==> config.mk <==
export PLATFORM = asap7
export DESIGN_NAME = fir_output_quantizer
export DESIGN_NICKNAME = d
export VERILOG_FILES = /design/src/rtl/fir_output_quantizer.sv
export SDC_FILE = /design/constraint.sdc
export NUM_CORES = 1
export LEC_CHECK = 0
export BUFFER_PORTS_ARGS = -buffer_cell BUFx2_ASAP7_75t_R
export CAP_MARGIN = 20
export CORE_MARGIN = 1
export CORE_UTILIZATION = 45
export CORNER = BC
export CTS_BUF_LIST = BUFx2_ASAP7_75t_R
export CTS_CLUSTER_DIAMETER = 20
export DETAILED_ROUTE_END_ITERATION = 12
export HOLD_SLACK_MARGIN = 12.0
export PLACE_DENSITY_LB_ADDON = 0.3
export SLEW_MARGIN = 20
export SYNTH_ARGS = -nofsm -noshare
export SYNTH_HDL_FRONTEND = slang
export SYNTH_SLANG_ARGS = --single-unit
==> constraint.sdc <==
# times in ps, capacitances in fF
create_clock -name clk -period 540 [get_ports clk]
set_clock_uncertainty 15 [all_clocks]
set_input_delay 108 -clock clk [delete_from_list [all_inputs] [get_ports clk]]
set_output_delay 108 -clock clk [all_outputs]
set_load 1 [all_outputs]
==> src/rtl/fir_output_quantizer.sv <==
// FIR output quantizer: round, narrow, and buffer samples in a show-ahead FIFO.
// Define FIR_QUANT_SAT_EN to saturate out-of-range samples; otherwise they wrap.
module fir_output_quantizer #(
  parameter int IN_WIDTH  = 38,
  parameter int OUT_WIDTH = 16,
  parameter int SHIFT     = 15,
  parameter int DEPTH     = 4
) (
  input  logic                 clk,
  input  logic                 rst,
  input  logic [IN_WIDTH-1:0]  FIR_output,
  input  logic                 output_valid,
  output logic                 in_ready,
  output logic [OUT_WIDTH-1:0] q_data,
  output logic                 q_valid,
  input  logic                 q_ready,
  output logic [15:0]          sat_count,
  output logic                 overrun,
  input  logic                 clr_stats
);

  localparam int AW = $clog2(DEPTH);
  localparam logic [AW:0] FULL = (AW+1)'(DEPTH);
  localparam logic signed [IN_WIDTH:0] RND =
    (IN_WIDTH+1)'(1) << (SHIFT-1);

  logic [OUT_WIDTH-1:0] mem_q [DEPTH];
  logic [AW-1:0] wr_q, wr_d, rd_q, rd_d;
  logic [AW:0]   cnt_q, cnt_d;
  logic [OUT_WIDTH-1:0] q_data_q, q_data_d;
  logic          q_valid_q;
  logic          ovr_q, ovr_d;
  logic          push, pop;

  logic signed [IN_WIDTH:0] ext, sum, rnd;
  logic [OUT_WIDTH-1:0]     qval;

  assign ext = {FIR_output[IN_WIDTH-1], FIR_output};
  assign sum = ext + RND;
  assign rnd = sum >>> SHIFT;

`ifdef FIR_QUANT_SAT_EN
  localparam logic signed [IN_WIDTH:0] MAXV =
    {{(IN_WIDTH-OUT_WIDTH+2){1'b0}}, {(OUT_WIDTH-1){1'b1}}};
  localparam logic signed [IN_WIDTH:0] MINV =
    {{(IN_WIDTH-OUT_WIDTH+2){1'b1}}, {(OUT_WIDTH-1){1'b0}}};

  logic sat;
  logic [15:0] sat_q, sat_d;

  assign sat  = (rnd > MAXV) || (rnd < MINV);
  assign qval = !sat ? rnd[OUT_WIDTH-1:0] :
                rnd[IN_WIDTH] ? {1'b1, {(OUT_WIDTH-1){1'b0}}} :
                                {1'b0, {(OUT_WIDTH-1){1'b1}}};

  // Saturation counter: clear wins, then count up to all-ones
  always_comb begin
    sat_d = sat_q;
    if (clr_stats)
      sat_d = '0;
    else if (push && sat && sat_q != 16'hFFFF)
      sat_d = sat_q + 16'd1;
  end

  // Saturation counter register
  always_ff @(posedge clk or posedge rst) begin
    if (rst) sat_q <= '0;
    else     sat_q <= sat_d;
  end

  assign sat_count = sat_q;
`else
  assign qval      = rnd[OUT_WIDTH-1:0];
  assign sat_count = '0;
`endif

  assign in_ready = (cnt_q != FULL);
  assign push     = output_valid && in_ready;
  assign pop      = q_valid_q && q_ready;
  assign q_valid  = q_valid_q;
  assign q_data   = q_data_q;
  assign overrun  = ovr_q;

  // Next pointers, occupancy, head word and sticky overrun
  always_comb begin
    wr_d  = wr_q + AW'(push);
    rd_d  = rd_q + AW'(pop);
    cnt_d = cnt_q + (AW+1)'(push) - (AW+1)'(pop);
    q_data_d = q_data_q;
    if (cnt_d != '0)
      q_data_d = (push && rd_d == wr_q) ? qval : mem_q[rd_d];
    ovr_d = ovr_q;
    if (clr_stats)
      ovr_d = 1'b0;
    else if (output_valid && !in_ready)
      ovr_d = 1'b1;
  end

  // FIFO storage; contents are don't-care until written
  always_ff @(posedge clk) begin
    if (push) mem_q[wr_q] <= qval;
  end

  // FIFO control and registered outputs
  always_ff @(posedge clk or posedge rst) begin
    if (rst) begin
      wr_q      <= '0;
      rd_q      <= '0;
      cnt_q     <= '0;
      q_data_q  <= '0;
      q_valid_q <= 1'b0;
      ovr_q     <= 1'b0;
    end else begin
      wr_q      <= wr_d;
      rd_q      <= rd_d;
      cnt_q     <= cnt_d;
      q_data_q  <= q_data_d;
      q_valid_q <= (cnt_d != '0);
      ovr_q     <= ovr_d;
    end
  end

endmodule

==> asap7_excerpts/config.mk <==
# Some lines of asap7/config.mk
# A value set with ?= is a default, which the design's own settings replace.
export DONT_USE_CELLS          = *x1p*_ASAP7* *xp*_ASAP7*
export DONT_USE_CELLS          += SDF* ICG*
export MIN_ROUTING_LAYER       ?= M2
export MIN_CLK_ROUTING_LAYER   ?= M4
export MAX_ROUTING_LAYER       ?= M7
==> asap7_excerpts/tech.lef <==
# Some lines of asap7/lef/asap7_tech_1x_201209.lef
LAYER M2
  TYPE ROUTING ;
  DIRECTION HORIZONTAL ;
  WIDTH 0.018 ;
  PITCH 0.045 0.036 ;
END M2
LAYER M3
  TYPE ROUTING ;
  DIRECTION VERTICAL ;
  PITCH 0.036 ;
  WIDTH 0.018 ;
END M3
LAYER M4
  TYPE ROUTING ;
  DIRECTION HORIZONTAL ;
  PITCH 0.048 ;
  WIDTH 0.024 ;
END M4
LAYER M5
  TYPE ROUTING ;
  DIRECTION VERTICAL ;
  PITCH 0.048 ;
  WIDTH 0.024 ;
END M5
LAYER M6
  TYPE ROUTING ;
  DIRECTION HORIZONTAL ;
  PITCH 0.064 ;
  WIDTH 0.032 ;
END M6
LAYER M7
  TYPE ROUTING ;
  DIRECTION VERTICAL ;
  PITCH 0.064 ;
  WIDTH 0.032 ;
  TYPE ROUTING ;
  DIRECTION VERTICAL ;
END M7
# Some lines of asap7/lef/asap7sc7p5t_28_R_1x_220121a.lef
SITE asap7sc7p5t
  CLASS CORE ;
  SIZE 0.054 BY 0.270 ;
END asap7sc7p5t
==> asap7_excerpts/setRC.tcl <==
# Some lines of asap7/setRC.tcl
# Resistance in kohm and capacitance in fF, per um of wire. Final timing uses extracted values instead.
set_layer_rc -layer M2 -resistance 4.62311E-02 -capacitance 1.84542E-01
set_layer_rc -layer M3 -resistance 3.63251E-02 -capacitance 1.53955E-01
set_layer_rc -layer M4 -resistance 2.03083E-02 -capacitance 1.89434E-01
set_layer_rc -layer M5 -resistance 1.93005E-02 -capacitance 1.71593E-01
set_layer_rc -layer M6 -resistance 1.18619E-02 -capacitance 1.76146E-01
set_layer_rc -layer M7 -resistance 1.25311E-02 -capacitance 1.47030E-01
set_wire_rc -signal -resistance 3.23151E-02 -capacitance 1.73323E-01
set_wire_rc -clock -resistance 5.13971E-02 -capacitance 1.44549E-01
==> asap7_excerpts/cells.lib <==
/* An excerpt, not the whole library; the values are those that the flow read. It holds, for a
   selection of cell families, the type with the most total area after synthesis of the first run.
   It also covers part of the worst setup path after synthesis of the first run. Delay tables are
   given for some arcs of that path, cut to the rows and columns near its slews and loads. Of an
   arc's conditions, only those that set its delay on the path are kept. Units and nominal
   conditions, the same in each file, are given once. Other cells, attributes and tables are
   omitted. */
/* asap7/lib/NLDM/asap7sc7p5t_AO_RVT_FF_nldm_211120.lib.gz */
library (asap7sc7p5t_AO_RVT_FF_nldm_211120) {
  delay_model : table_lookup;
  capacitive_load_unit (1,ff);
  leakage_power_unit : "1pW";
  time_unit : "1ps";
  voltage_unit : "1V";
  nom_temperature : 0;
  nom_voltage : 0.77;
  operating_conditions (PVT_0P77V_0C) {
    process : 1;
    temperature : 0;
    voltage : 0.77;
  }
  lu_table_template (delay_template_7x7_x1) {
    variable_1 : input_net_transition;
    variable_2 : total_output_net_capacitance;
  }
  cell (AO31x2_ASAP7_75t_R) {
    area : 0.23328;
    pin (Y) {
      direction : output;
      function : "(A1 * A2 * A3) + (B)";
      timing () {
        related_pin : "A1";
        timing_sense : positive_unate;
        timing_type : combinational;
        cell_rise (delay_template_7x7_x1) {
          index_1 ("20, 40, 80");
          index_2 ("1.44, 2.88");
          values ( \
            "19.2428, 21.7983", \
            "22.7915, 25.3844", \
            "27.7916, 30.3608" \
          );
        }
      }
    }
    pin (A1) {
      direction : input;
      capacitance : 1.23661;
      rise_capacitance : 1.22024;
      fall_capacitance : 1.23661;
    }
    pin (A2) {
      direction : input;
      capacitance : 1.15767;
      rise_capacitance : 1.15767;
      fall_capacitance : 1.15603;
    }
    pin (A3) {
      direction : input;
      capacitance : 1.1476;
      rise_capacitance : 1.1476;
      fall_capacitance : 1.14603;
    }
    pin (B) {
      direction : input;
      capacitance : 0.995971;
      rise_capacitance : 0.995971;
      fall_capacitance : 0.99529;
    }
  }
  cell (AOI21x1_ASAP7_75t_R) {
    area : 0.11664;
    leakage_power () {
      value : 80.7926;
    }
    pin (Y) {
      direction : output;
      function : "(!A1 * !B) + (!A2 * !B)";
      timing () {
        related_pin : "B";
        timing_sense : negative_unate;
        timing_type : combinational;
        when : "(A1 * !A2)";
        cell_fall (delay_template_7x7_x1) {
          index_1 ("10, 20");
          index_2 ("1.44, 2.88, 5.76");
          values ( \
            "8.12205, 10.7903, 15.9704", \
            "10.2935, 13.6661, 19.081" \
          );
        }
      }
    }
    pin (A1) {
      direction : input;
      capacitance : 1.23979;
      rise_capacitance : 1.22328;
      fall_capacitance : 1.23979;
    }
    pin (A2) {
      direction : input;
      capacitance : 1.08977;
      rise_capacitance : 1.08884;
      fall_capacitance : 1.08977;
    }
    pin (B) {
      direction : input;
      capacitance : 1.24162;
      rise_capacitance : 1.24162;
      fall_capacitance : 1.23913;
    }
  }
}
/* asap7/lib/NLDM/asap7sc7p5t_INVBUF_RVT_FF_nldm_220122.lib.gz */
library (asap7sc7p5t_INVBUF_RVT_FF_nldm_211120) {
  lu_table_template (delay_template_7x7_x1) {
    variable_1 : input_net_transition;
    variable_2 : total_output_net_capacitance;
  }
  cell (BUFx4f_ASAP7_75t_R) {
    area : 0.11664;
    pin (Y) {
      direction : output;
      function : "A";
      timing () {
        related_pin : "A";
        timing_sense : positive_unate;
        timing_type : combinational;
        cell_rise (delay_template_7x7_x1) {
          index_1 ("10, 20, 40");
          index_2 ("11.52, 23.04, 46.08");
          values ( \
            "20.2855, 28.1012, 43.4944", \
            "22.9114, 30.6994, 46.1162", \
            "26.6022, 34.4183, 49.7349" \
          );
        }
      }
    }
    pin (A) {
      direction : input;
      capacitance : 1.08995;
      rise_capacitance : 1.08995;
      fall_capacitance : 1.08939;
    }
  }
  cell (INVx2_ASAP7_75t_R) {
    area : 0.05832;
    pin (Y) {
      direction : output;
      function : "!A";
      timing () {
        related_pin : "A";
        timing_sense : negative_unate;
        timing_type : combinational;
        cell_rise (delay_template_7x7_x1) {
          index_1 ("20, 40");
          index_2 ("2.88, 5.76, 11.52");
          values ( \
            "11.2629, 15.8389, 23.4689", \
            "14.9511, 21.1601, 30.3434" \
          );
        }
      }
    }
    pin (A) {
      direction : input;
      capacitance : 1.32045;
      rise_capacitance : 1.31949;
      fall_capacitance : 1.32045;
    }
  }
}
/* asap7/lib/NLDM/asap7sc7p5t_SIMPLE_RVT_FF_nldm_211120.lib.gz */
library (asap7sc7p5t_SIMPLE_RVT_FF_nldm_250407) {
  lu_table_template (delay_template_7x7) {
    variable_1 : input_net_transition;
    variable_2 : total_output_net_capacitance;
  }
  cell (AND2x2_ASAP7_75t_R) {
    area : 0.08748;
    cell_leakage_power : 91.3895;
    leakage_power () {
      value : 91.3895;
    }
    pin (Y) {
      direction : output;
      function : "(A * B)";
    }
    pin (A) {
      direction : input;
      capacitance : 0.565527;
      rise_capacitance : 0.565527;
      fall_capacitance : 0.554236;
    }
    pin (B) {
      direction : input;
      capacitance : 0.577011;
      rise_capacitance : 0.576139;
      fall_capacitance : 0.577011;
    }
  }
  cell (FAx1_ASAP7_75t_R) {
    area : 0.20412;
    pin (CON) {
      direction : output;
      function : "(!A * !B) + (!A * !CI) + (!B * !CI)";
      timing () {
        related_pin : "CI";
        timing_sense : negative_unate;
        timing_type : combinational;
        when : "(!A * B)";
        cell_rise (delay_template_7x7) {
          index_1 ("10, 20");
          index_2 ("0.72, 1.44");
          values ( \
            "14.9002, 18.8075", \
            "17.9819, 21.8717" \
          );
        }
      }
    }
    pin (SN) {
      direction : output;
      function : "(A * B * !CI) + (A * !B * CI) + (!A * B * CI) + (!A * !B * !CI)";
    }
    pin (A) {
      direction : input;
      capacitance : 2.04328;
      rise_capacitance : 2.04328;
      fall_capacitance : 2.0414;
    }
    pin (B) {
      direction : input;
      capacitance : 2.24198;
      rise_capacitance : 2.23871;
      fall_capacitance : 2.24198;
    }
    pin (CI) {
      direction : input;
      capacitance : 1.65129;
      rise_capacitance : 1.64904;
      fall_capacitance : 1.65129;
    }
  }
  cell (NAND2x1_ASAP7_75t_R) {
    area : 0.08748;
    pin (Y) {
      direction : output;
      function : "(!A) + (!B)";
      timing () {
        related_pin : "B";
        timing_sense : negative_unate;
        timing_type : combinational;
        cell_rise (delay_template_7x7) {
          index_1 ("5, 10");
          index_2 ("0.72, 1.44, 2.88, 5.76");
          values ( \
            "6.22961, 8.31209, 12.2772, 19.9626", \
            "7.80387, 9.91639, 13.8902, 21.6295" \
          );
        }
      }
    }
    pin (A) {
      direction : input;
      capacitance : 1.07898;
      rise_capacitance : 1.07898;
      fall_capacitance : 1.04531;
    }
    pin (B) {
      direction : input;
      capacitance : 1.08055;
      rise_capacitance : 1.07894;
      fall_capacitance : 1.08055;
    }
  }
  cell (XNOR2x2_ASAP7_75t_R) {
    area : 0.16038;
    cell_leakage_power : 154.365;
    leakage_power () {
      value : 154.365;
    }
    pin (Y) {
      direction : output;
      function : "(A * B) + (!A * !B)";
      timing () {
        related_pin : "B";
        timing_sense : non_unate;
        timing_type : combinational;
        cell_rise (delay_template_7x7) {
          index_1 ("10, 20, 40");
          index_2 ("1.44, 2.88");
          values ( \
            "21.748, 24.0141", \
            "24.3823, 26.647", \
            "27.984, 30.251" \
          );
        }
      }
    }
    pin (A) {
      direction : input;
      capacitance : 1.08224;
      rise_capacitance : 1.07583;
      fall_capacitance : 1.08224;
    }
    pin (B) {
      direction : input;
      capacitance : 1.01434;
      rise_capacitance : 1.01434;
      fall_capacitance : 0.918217;
    }
  }
}
/* asap7/lib/NLDM/asap7sc7p5t_SEQ_RVT_FF_nldm_220123.lib */
library (asap7sc7p5t_SEQ_RVT_FF_nldm_220123) {
  cell (DFFHQNx1_ASAP7_75t_R) {
    area : 0.2916;
    leakage_power () {
      value : 150.698;
    }
    pin (QN) {
      direction : output;
      function : "IQN";
    }
    pin (CLK) {
      direction : input;
      capacitance : 0.52201;
      rise_capacitance : 0.517449;
      fall_capacitance : 0.52201;
    }
    pin (D) {
      direction : input;
      capacitance : 0.62135;
      rise_capacitance : 0.62135;
      fall_capacitance : 0.619256;
    }
    ff (IQN,IQNN) {
      clocked_on : "CLK";
      next_state : "!D";
    }
  }
}
Word level (Yosys, flattened, before mapping) --
Memory sizes are Yosys's and may differ from the RTL's. A register that Yosys moved wholly into a read port is not among the register bits. Index checks and enable logic that the tools add are counted.
Operators by class: muxes and demuxes 4, div/mod/pow operators 0, $mul 0, equality and inequality tests 1, $add $sub $neg 5, reduce and logical (&&, ||, !) cells 6, magnitude comparators 0, shifts and indexed selects 0, bitwise gates (word level) 0
Operators by type and width (number):
- adder 31 x 16 -> 31 bit (second input constant) | 1
- adder 2 x 1 -> 2 bit | 2
- two-way mux 1 bit | 4
- adder 3 x 1 -> 3 bit | 1
- logical AND 1 bit | 3
- != test 3 bit (second input constant) | 1
- nonzero test 3 bit | 1
- subtractor 3 x 1 -> 3 bit | 1
- nonzero test 2 bit | 1
- logical NOT 1 bit | 1
Word-level totals: input port bits 43, register bits after elaboration 9, ROM bits 0, output and inout bits 35, memories 1, latch bits 0, bits in writable memories 64, logic and storage cells 22
Memories:
- mem_q | words 4, bits a word 16, rd ports 1, clocked after Yosys merged registers in 1, wr ports 1, RTL line 27 | logic [OUT_WIDTH-1:0] mem_q [DEPTH];

Depth between registers and ports, before layout --
Gate-level depths: netlist of the first run.
depth after elaboration 5, depth in mapped cells 14, depth with buffers taken out 13

Least setup slack after synthesis of the first run --
OpenSTA, ideal clock, no wires.
path type input-to-reg, from input q_ready, to register q_data_q[0] (netlist: q_data[0]) (read register of mem_q), path buffers 1, stages on the path 11, library setup time 14.7 ps, required time 510.3 ps, path slack 195.4 ps, arrival 314.8 ps, cells stage by stage NAND2x1 -> AO21x1 -> AOI21x1 -> FAx1 -> XNOR2x2 -> XNOR2x2 -> NAND2x1 -> AOI21x1 -> INVx2 -> BUFx4f -> AO31x2
On the way: longest elaborated chain between the ends 3, elaborated cells on any way between the ends 4, those cells by class add/sub: 2; reduce/logical: 2
Ends and longest elaborated chain:
- from (decl) | RTL line 16 | input logic q_ready,
- logical AND 1 bit * | RTL line 79 | assign pop = q_valid_q && q_ready;
- subtractor 3 x 1 -> 3 bit | RTL line 88 | cnt_d = cnt_q + (AW+1)'(push) - (AW+1)'(pop);
- nonzero test 3 bit | RTL line 90 | if (cnt_d != '0)
- to (decl) | RTL line 30 | logic [OUT_WIDTH-1:0] q_data_q, q_data_d;
Every way passes the cells marked *; elsewhere a longest branch is shown, timed or not. A chain may end at the register's enable or synchronous reset.

Worst setup path after layout of the first run --
from register cnt_q[1], to register q_data_q[15] (netlist: q_data[15]) (read register of mem_q)
On the way: longest elaborated chain between the ends 5
Ends and longest elaborated chain:
- from (decl) | RTL line 29 | logic [AW:0] cnt_q, cnt_d;
- from (signal assigned) | RTL line 116 | cnt_q <= cnt_d;
- != test 3 bit | RTL line 77 | assign in_ready = (cnt_q != FULL);
- logical AND 1 bit | RTL line 78 | assign push = output_valid && in_ready;
- adder 3 x 1 -> 3 bit * | RTL line 88
- subtractor 3 x 1 -> 3 bit * | RTL line 88
- nonzero test 3 bit * | RTL line 90
Marked as above.

The excerpt's cells in the synthesized netlist of the first run --
Cells by type:
- DFFHQNx1 | number 64, area 18.662 um2
- AND2x2 | number 97, area 8.486 um2
- AOI21x1 | number 62, area 7.232 um2
- XNOR2x2 | number 22, area 3.528 um2
- NAND2x1 | number 30, area 2.624 um2
- AO31x2 | number 11, area 2.566 um2
- BUFx4f | number 3, area 0.350 um2
- FAx1 | number 1, area 0.204 um2
- INVx2 | number 2, area 0.117 um2
- types not in the excerpt (30) | number 261, area 31.405 um2
- all cells | number 553, area 75.174 um2

Worst setup path after synthesis of the first run, arc by arc --
OpenSTA, ideal clock, no wires.
Start of the path: path type input-to-reg, arrival at the input port 108.0 ps
Arc by arc:
- NAND2x1 | pins B->Y, edges fall->rise, input transition 0.0 ps, fanout 4, output load 2.93 fF, arc delay 10.8 ps
- AO21x1 | pins B->Y, edges rise->rise, input transition 23.5 ps, fanout 2, output load 3.33 fF, arc delay 21.8 ps
- AOI21x1 | pins A2->Y, edges rise->fall, input transition 22.6 ps, fanout 1, output load 1.65 fF, arc delay 10.8 ps
- FAx1 | pins CI->CON, edges fall->rise, input transition 15.5 ps, fanout 1, output load 1.01 fF, arc delay 18.2 ps
- XNOR2x2 | pins B->Y, edges rise->rise, input transition 30.7 ps, fanout 1, output load 1.01 fF, arc delay 25.6 ps
- XNOR2x2 | pins B->Y, edges rise->fall, input transition 8.1 ps, fanout 2, output load 1.76 fF, arc delay 25.9 ps
- NAND2x1 | pins B->Y, edges fall->rise, input transition 9.4 ps, fanout 1, output load 1.24 fF, arc delay 9.1 ps
- AOI21x1 | pins B->Y, edges rise->fall, input transition 19.1 ps, fanout 8, output load 5.36 fF, arc delay 18.0 ps
- INVx2 | pins A->Y, edges fall->rise, input transition 28.8 ps, fanout 8, output load 9.05 fF, arc delay 22.9 ps
- BUFx4f | pins A->Y, edges rise->rise, input transition 32.1 ps, fanout 10, output load 12.07 fF, arc delay 25.5 ps
- AO31x2 | pins A1->Y, edges rise->rise, input transition 21.6 ps, fanout 1, output load 0.62 fF, arc delay 18.1 ps
At the end point: arrival 314.8 ps, required time 510.3 ps, path slack 195.4 ps

==> flow_summary.ini, run 1 <==
[global_route]
grt_overflow = 0
grt.total_usage_pct = 7.84
grt_pass1_wl_um = 2250
grt_max_degree = 52
grt_pass1_vias = 4573

[clocking]
cts_resized = 0
hold_buffers = 0
cts.path.max_buffers = 2
cts_root_buf = BUFx2
cts_setup_buffers = 0
htreeDepth = 3
clkSinkCount = 89
clk_latency_ps = 50
cts_made_buffers = 9
clk_pin_slew_worst_paths_ps = 33
cts_tree = done

[min_path]
hp-class = reg -> reg

[detailed_routing]
drt.antenna.violating_nets = 0
vias_per_cell = 7.03
drc = 0
vias = 4885
drtIter0Drc = 114
routed-wl-m4_um = 122
wirelength_m2_um = 625
drt-pass1-iter-count = 4
totalWireLength_um = 1430
routedWlPerCell_um = 2.06
wl_m3_um = 658

[synthesis]
synth_compound_area_share_pct = 24.0
synthDistinctLibCells = 39
synth_top_area_share_pct = 24.8
yosysTopAreaCell = DFFHQNx1
synth_cells = 553
synthTopCellsByArea = DFFHQNx1, DFFASRHQNx1, AND2x2
synth-simple-area-share_pct = 25.4
synth_xor_area_share_pct = 4.93
synth_comb_area_leader = simple AND/OR/NAND/NOR gates
synth.top_cells.by_count = AND2x2, DFFHQNx1, AOI21x1
synthAdderAreaFrac_pct = 0.272
yosysSeqAreaShare_pct = 37.4
async_flop_share_pct = 28.1
yosys.cell_count.top_type = AND2x2
ys_ff_latch = 89
syn_avg_cell_area_um2 = 0.136
yosys_warnings = 1
syn_area_um2 = 75.2
ys.flop_type = DFFHQNx1

[timing]
finalCritPeriodShare_pct = 72.4
drv_slew = 0
hold_violations = 0
rsz0062_at_grt = false
tightest_slew_ps = 194
clock.fmax_mhz = 2560
holdWs_ps = 20.7
tns_ps = 0
max_slew_margin_pct = 39.3
period_needed_ps = 391
finalSetupViolCount = 0

[final_layout]
syn_to_final_growth_pct = 5.97
final_layout_size_suffix_gt1_share_pct = 38.8
layout.nets = 640
insertedDiodeCount = 0

[setup_path]
cp.required_ps = 562
start_kind = flop
path_buf_inv = 2
end_kind = flop
crit_family = compound AO/OA/AOI/OAI gates
crit_type = reg -> reg
crit_fanout = 17
cp_slowest_cell = DFFASRHQNx1
cp_data_arrival_time_ps = 413
path_cells = INVx1 > OR3x1 > AND2x4 > NAND2x1 > AOI21x1 > FAx1 > XNOR2x2 > XNOR2x2 > NAND2x1 > AOI21x1 > INVx2 > OA21x2 > AO22x1
cpPeakStageDelay_ps = 57

[place]
hpwlAfterDp_um = 1010
port_buffers = 40
place.gp.congestion = 0.567

[floorplan]
die_height_um = 14.9
dieArea_um2 = 223
core_um2 = 163
rows = 47
ios = 78
start_util_pct = 46.1
fp.dieW_um = 14.9

[power_and_ir_drop]
total_power_mw = 1.47
power.density_nw_per_um2 = 18500
peakVddDrop_mv = 4.34
p_leak_nw = 46.6

[outcome]
status = completed

[job]
drv_cap = 0
[layer usage]
| metal | part of all wire, % | global-route usage (%) | up-vias |
|---|---|---|---|
| M7 | 0 | 0 | - |
| M6 | 0 | 0 | 0 |
| M5 | 1.7 | 1.84 | 0 |
| M4 | 8.5 | 1.97 | 28 |
| M3 | 46 | 14.8 | 229 |
| M2 | 44 | 19.7 | 2737 |
| M1 | - | - | 1891 |
[logic make-up (layout without fill, tap and decap cells)]
group / count (synthesis) / after routing
AND/OR/NAND/NOR: 213 / 213
AO/OA/AOI/OAI: 137 / 137
flip-flops: 89 / 89
buffers and inverters: 88 / 97
XOR/XNOR: 23 / 23
other: 2 / 41
adder cells (fa/ha/maj): 1 / 1
[sequential cells by signal, summed over array words and instances, names as in the netlist]
signal   count
q_valid      1
cnt_q        3
overrun      1
rd_q         2
mem_q       64
wr_q         2
q_data      16
[worst paths after layout]
check | from | endpoint | slack (ps) | depth (start not counted)
setup / recovery | cnt_q[1] | q_data[15] | 149 | 13
hold / removal | mem_q[3][8] | mem_q[3][8] | 21 | 1
setup reg to reg | cnt_q[1] | q_data[15] | 149 | 13
hold reg to reg | mem_q[3][8] | mem_q[3][8] | 21 | 1
max in group asynchronous | rst | rd_q[1] | 404 | 2
min in group asynchronous | rst | q_data[0] | 77 | 2
[area by class of cell]
type / count / area, µm²
Clock buffer: 9 / 0.656
Tie cell: 41 / 1.79
Fill cell: 866 / 83.4
Inverter: 39 / 1.74
Clock inverter: 7 / 0.481
Tap cell: 94 / 2.74
Timing Repair Buffer: 42 / 3.09
Multi-Input combinational cell: 374 / 41.0
Sequential cell: 89 / 28.1
[through the flow]
stage	worst slack [ps]	cells	util [%]	cell area, µm²
2_1_floorplan	195	592	-	76.9
3_3_place_gp	125	679	48.1	78.5
3_5_place_dp	122	679	48.1	78.5
4_1_cts	148	695	48.8	79.7
5_1_grt	133	695	48.8	79.7
6_report	149	695	48.8	79.7
[power by group]
part	leakage, nW	total, mW	switching [mW]	internal (mW)
clock network	0.701	0.116	0.0870	0.0288
registers	12.1	0.568	0.0996	0.469
logic	33.8	0.790	0.386	0.404
total	46.6	1.47	0.572	0.902
[worst register-to-register path: cells and delay by family (launching register included)]
kind / cells / stage delay [ps]
simple gates: 4 / 76
compound gates: 4 / 89
flops: 1 / 57
buf+inv: 2 / 70
xor+xnor: 2 / 53
fa+ha+maj: 1 / 19
[layout by cell type (no fill, tap or decap), drive strengths merged, types with 23 or more instances in the layout]
cell type   n
BUF        51
NAND2      31
XNOR2      23
DFFASRHQN  25
INV        46
AND2       98
DFFHQN     64
AND3       23
OR3        24
AOI21      62
TIEHI      25
(Power assumes the default switching activity.)
==> run 2: changes to the inputs <==
Clock period 540 ps to 340 ps, I/O delays scaled along.
==> flow_summary.ini, run 2 (synthesized netlist as in run 1, its figures left out) <==
[outcome]
status = completed

[power_and_ir_drop]
p_clk_share_pct = 7.5
peakVddDrop_mv = 6.68
p_sw_mw = 0.903
p_int_mw = 1.44
power.density_nw_per_um2 = 29100
comb_power_share_pct = 54.1
p_leak_nw = 47.4
p_seq_share_pct = 38.5
sw_frac_of_total_pct = 38.5

[global_route]
grt_pass1_wl_um = 2230
grt.total_usage_pct = 7.75
grt_pass1_vias = 4596
grt_overflow = 0
grt_max_degree = 30

[floorplan]
dieArea_um2 = 223
die_height_um = 14.9
core_um2 = 163
fp.dieW_um = 14.9
start_util_pct = 46.1
ios = 78
rows = 47

[place]
place.gp.congestion = 0.569
dp.cells = 688
hpwlAfterDp_um = 1040
port_buffers = 40
place_area_um2 = 79.3

[clocking]
clk_pin_slew_worst_paths_ps = 30
cts_root_buf = BUFx2
clk_latency_ps = 48
cts_resized = 0
cts.path.max_buffers = 2
cts_tree = done
cts_made_buffers = 9
clkSinkCount = 89
htreeDepth = 3

[detailed_routing]
drc = 0
totalWireLength_um = 1390
vias = 4829
drt-pass1-iter-count = 3
drt.antenna.violating_nets = 0
vias_per_cell = 6.85
drtIter0Drc = 74
routedWlPerCell_um = 1.98

[setup_path]
crit_type = reg -> reg
path_buf_inv = 2
path_cells = INVx1 > OR3x1 > AND2x4 > NAND2x1 > AOI21x1 > FAx1 > XNOR2x2 > XNOR2x2 > NAND2x1 > AOI21x1 > BUFx3 > AND2x2 > AO31x2
r2r_start = cnt_q[1]
cp_data_arrival_time_ps = 348
end_kind = flop
cpPeakStageDelay_ps = 47
crit_fanout = 10
crit_family = simple AND/OR/NAND/NOR gates
rrSetupSlack_ps = 14
cp_slowest_cell = DFFASRHQNx1
start_kind = flop
r2r-end = q_data[12]
r2r_cells = 13
cp.required_ps = 362

[min_path]
min_path_cells = 3
hp-class = in -> reg
min_to = overrun
min_from = clr_stats

[final_layout]
fin_area_um2 = 80.5
final_cell_mix = AND2x2, DFFHQNx1, AOI21x1
largest-register = mem_q
nFillCells = 870
syn_to_final_growth_pct = 7.02
multiInputGateArea_um2 = 41.0
final_layout_size_suffix_gt1_share_pct = 39.6
register_area_um2 = 28.1
instances_no_fill = 705
insertedDiodeCount = 0
layout.nets = 650
final_common_cell = AND2x2
largest_reg_flops = 64

[timing]
rsz0062_at_grt = false
tns_ps = 0
max_slew_margin_pct = 51.9
hold_violations = 0
tightest_slew_ps = 154
clock.fmax_mhz = 3070
finalCritPeriodShare_pct = 95.9
finalSetupViolCount = 0
drv_slew = 0
period_needed_ps = 326

[job]
drv_cap = 0
## run 2: cell count changes in the layout (fill, tap and decap cells not counted)
cell / change
BUFx3: +9
INVx2: +2
INVx3: -2
BUFx2: +1
INVx1: +1
INVx4: -1
## run 2: final cells by class
type,count,area share (%)
Clock buffer,9,0.816
Clock inverter,7,0.507
Inverter,39,2.16
Multi-Input combinational cell,374,51.0
Sequential cell,89,35.0
Tap cell,94,3.41
Tie cell,41,2.23
Timing Repair Buffer,52,4.91
## run 2: metal layers
layer / routed length [µm] / share of wire, % / vias to the layer above / track usage (%)
M7: 0 / 0 / - / 0
M3: 630 / 45 / 246 / 14.6
M1: - / - / 1912 / -
M6: 0 / 0 / 0 / 0
M4: 124 / 8.9 / 28 / 2.28
M5: 24 / 1.7 / 0 / 1.84
M2: 614 / 44 / 2643 / 19.2
## run 2: what timing repair did
item                       4_1_cts  5_1_grt
setup buffers                    0        0
hold endpoints to repair         1        0
hold buffers                     1        0
setup endpoints to repair        0        0
## run 2: power groups by stage
stage	clock (mW)	sequential (mW)	combinational (mW)
6_report	0.175	0.902	1.27
3_5_place_dp	0	0.920	1.27
3_3_place_gp	0	0.914	1.25
5_1_grt	0.189	0.916	1.33
4_1_cts	0.177	0.902	1.27
2_1_floorplan	0	0.896	1.16
## run 2: how the worst max path moves through the flow
| stage | depth (start not counted) | startpoint | slack, ps | to |
|---|---|---|---|---|
| final | 13 | cnt_q[1] | 14 | q_data[12] |
| after global routing | 13 | cnt_q[1] | 3 | q_data[12] |
| after CTS | 13 | cnt_q[1] | 12 | q_data[12] |
| after detailed placement | 12 | q_ready | 14 | q_data[12] |
| after global placement | 12 | q_ready | 16 | q_data[11] |
| after floorplan | 14 | cnt_q[1] | 12 | q_data[0] |
## run 2: per-stage QoR
stage | util [%] | setup WS (ps) | power [mW] | hold slack, ps
CTS | 49.3 | 12.2 | 2.35 | 16.9
global placement | 48.6 | 15.7 | 2.17 | 19.7
detailed placement | 48.6 | 13.7 | 2.19 | 20.0
finish | 49.3 | 13.9 | 2.34 | 18.6
global route | 49.3 | 3.50 | 2.43 | 14.8
floorplan | - | 11.9 | 2.06 | 19.0
## run 2: worst register-to-register path, delay by kind of cell (launching register included)
kind | cells | stage delay, ps
buffers and inverters | 2 | 36
XOR/XNOR | 2 | 50
AO/OA/AOI/OAI | 3 | 56
adder cells (fa/ha/maj) | 1 | 18
AND/OR/NAND/NOR | 5 | 92
flip-flops | 1 | 47
==> run 3: changes to the inputs <==
Settings changed: CORE_UTILIZATION 45 to 53.
==> flow_summary.ini, run 3 (synthesized netlist as in run 1, its figures left out) <==
[global_route]
grt_pass1_vias = 4546
grt.total_usage_pct = 8.95
grt_max_degree = 41
grt_pass1_wl_um = 2220
grt_overflow = 0

[final_layout]
final_common_cell = AND2x2
syn_to_final_growth_pct = 6.89
layout.nets = 649
multiInputGateArea_um2 = 41.0
final_cell_mix = AND2x2, DFFHQNx1, AOI21x1
nFillCells = 761
utilization_pct = 58.3
register_area_um2 = 28.1
instances_no_fill = 696
final_layout_size_suffix_gt1_share_pct = 39.5
largest_reg_flops = 64
insertedDiodeCount = 0
largest-register = mem_q

[timing]
tightest_slew_ps = 158
clock.fmax_mhz = 3060
finalSetupViolCount = 0
period_needed_ps = 327
max_slew_margin_pct = 50.8
hold_violations = 0
final.setup.worst_slack_ps = 13.2
finalCritPeriodShare_pct = 96.1
drv_slew = 0
rsz0062_at_grt = false
tns_ps = 0

[detailed_routing]
drc = 0
vias = 4873
drtIter0Drc = 129
vias_per_cell = 7.00
top_layer_used = M6
drt-pass1-iter-count = 4
totalWireLength_um = 1380
wl_m3_um = 624
drt.antenna.violating_nets = 0
wirelength_m2_um = 575
routedWlPerCell_um = 1.98
routed-wl-m4_um = 149

[clocking]
cts.path.max_buffers = 2
clk_pin_slew_worst_paths_ps = 30
cts_made_buffers = 9
htreeDepth = 3
cts_resized = 0
clkSinkCount = 89
clk_latency_ps = 49
cts_root_buf = BUFx2
cts_tree = done

[power_and_ir_drop]
power.density_nw_per_um2 = 29400
p_clk_share_pct = 7.6
peakVddDrop_mv = 7.72
p_int_mw = 1.45
p_sw_mw = 0.906
p_seq_share_pct = 38.2
sw_frac_of_total_pct = 38.4
p_leak_nw = 47.5
comb_power_share_pct = 54.2

[setup_path]
rrSetupSlack_ps = 13
path_cells = INVx1 > OR3x1 > AND2x4 > NAND2x1 > AOI21x1 > FAx1 > XNOR2x2 > XNOR2x2 > NAND2x1 > AOI21x1 > BUFx3 > AND2x2 > AO31x2
worstSetupPathDepth = 13
r2r-end = q_data[14]
r2r_cells = 13
path_buf_inv = 2
cpPeakStageDelay_ps = 47
r2r_start = cnt_q[1]
end_kind = flop
start_kind = flop
crit_fanout = 10
crit_family = simple AND/OR/NAND/NOR gates
cp_data_arrival_time_ps = 348
cp.required_ps = 362
cp_slowest_cell = DFFASRHQNx1
critPathCapture = q_data[14]
crit_type = reg -> reg
startpoint = cnt_q[1]

[place]
place_ws_ps = 12.2
dp.cells = 679
hpwlAfterDp_um = 1020
port_buffers = 40
place.gp.congestion = 0.554

[floorplan]
die_height_um = 13.9
dieArea_um2 = 193
ios = 78
fp.dieW_um = 13.9
core_um2 = 138
rows = 43
start_util_pct = 54.5

[min_path]
hp-class = in -> reg

[job]
drv_cap = 0

[outcome]
status = completed
## run 3: cell count changes in the layout (fill, tap and decap cells not counted), sizes merged
cell  change
BUF       +1
INV       -2
## run 3: worst min-delay path by stage
stage	start	endpoint	slack, ps	cells past startpoint
6_report	clr_stats	overrun	19	3
4_1_cts	clr_stats	overrun	17	3
5_1_grt	clr_stats	overrun	14	3
2_1_floorplan	mem_q[1][13]	mem_q[1][13]	19	1
3_3_place_gp	mem_q[1][15]	mem_q[1][15]	20	1
3_5_place_dp	mem_q[1][9]	mem_q[1][9]	20	1
## run 3: metrics by stage
step | instance area [µm²] | power, mW | hold WS (ps)
after floorplan | 76.9 | 2.06 | 19.0
after global placement | 79.2 | 2.17 | 19.7
after detailed placement | 79.2 | 2.20 | 20.1
after CTS | 80.4 | 2.36 | 17.1
after global routing | 80.4 | 2.44 | 14.5
final | 80.4 | 2.36 | 18.8
## run 3: layout make-up
cell class	instances	area share [%]
clock buffers	11	0.998
clock inverters	5	0.381
inverters	39	2.16
multi-input cells	374	51.1
flip-flops and latches	89	35.0
well taps	86	3.12
tie cells	41	2.23
repair buffers	51	5.03
## run 3: repair_timing
action / in CTS / in global routing
hold buffers: 1 / 0
hold endpoints to repair: 1 / 0
setup buffers: 0 / 0
## run 3: power groups by stage
stage	clock (mW)	sequential, mW	combinational (mW)
floorplan	0	0.896	1.16
global placement	0	0.912	1.26
detailed placement	0	0.919	1.28
CTS	0.182	0.901	1.28
global route	0.194	0.913	1.34
finish	0.180	0.901	1.28
## run 3: layer usage
layer	track usage, %	vias to the layer above
M7	0	-
M6	0	0
M5	2.48	3
M4	2.30	24
M3	16.9	286
M2	22.3	2651
M1	-	1909
## run 3: worst register-to-register path, delay by kind of cell (launching register included)
kind / cells / stage delay, ps
buf+inv: 2 / 36
flops: 1 / 47
compound gates: 3 / 55
xor+xnor: 2 / 50
simple gates: 5 / 94
fa+ha+maj: 1 / 18
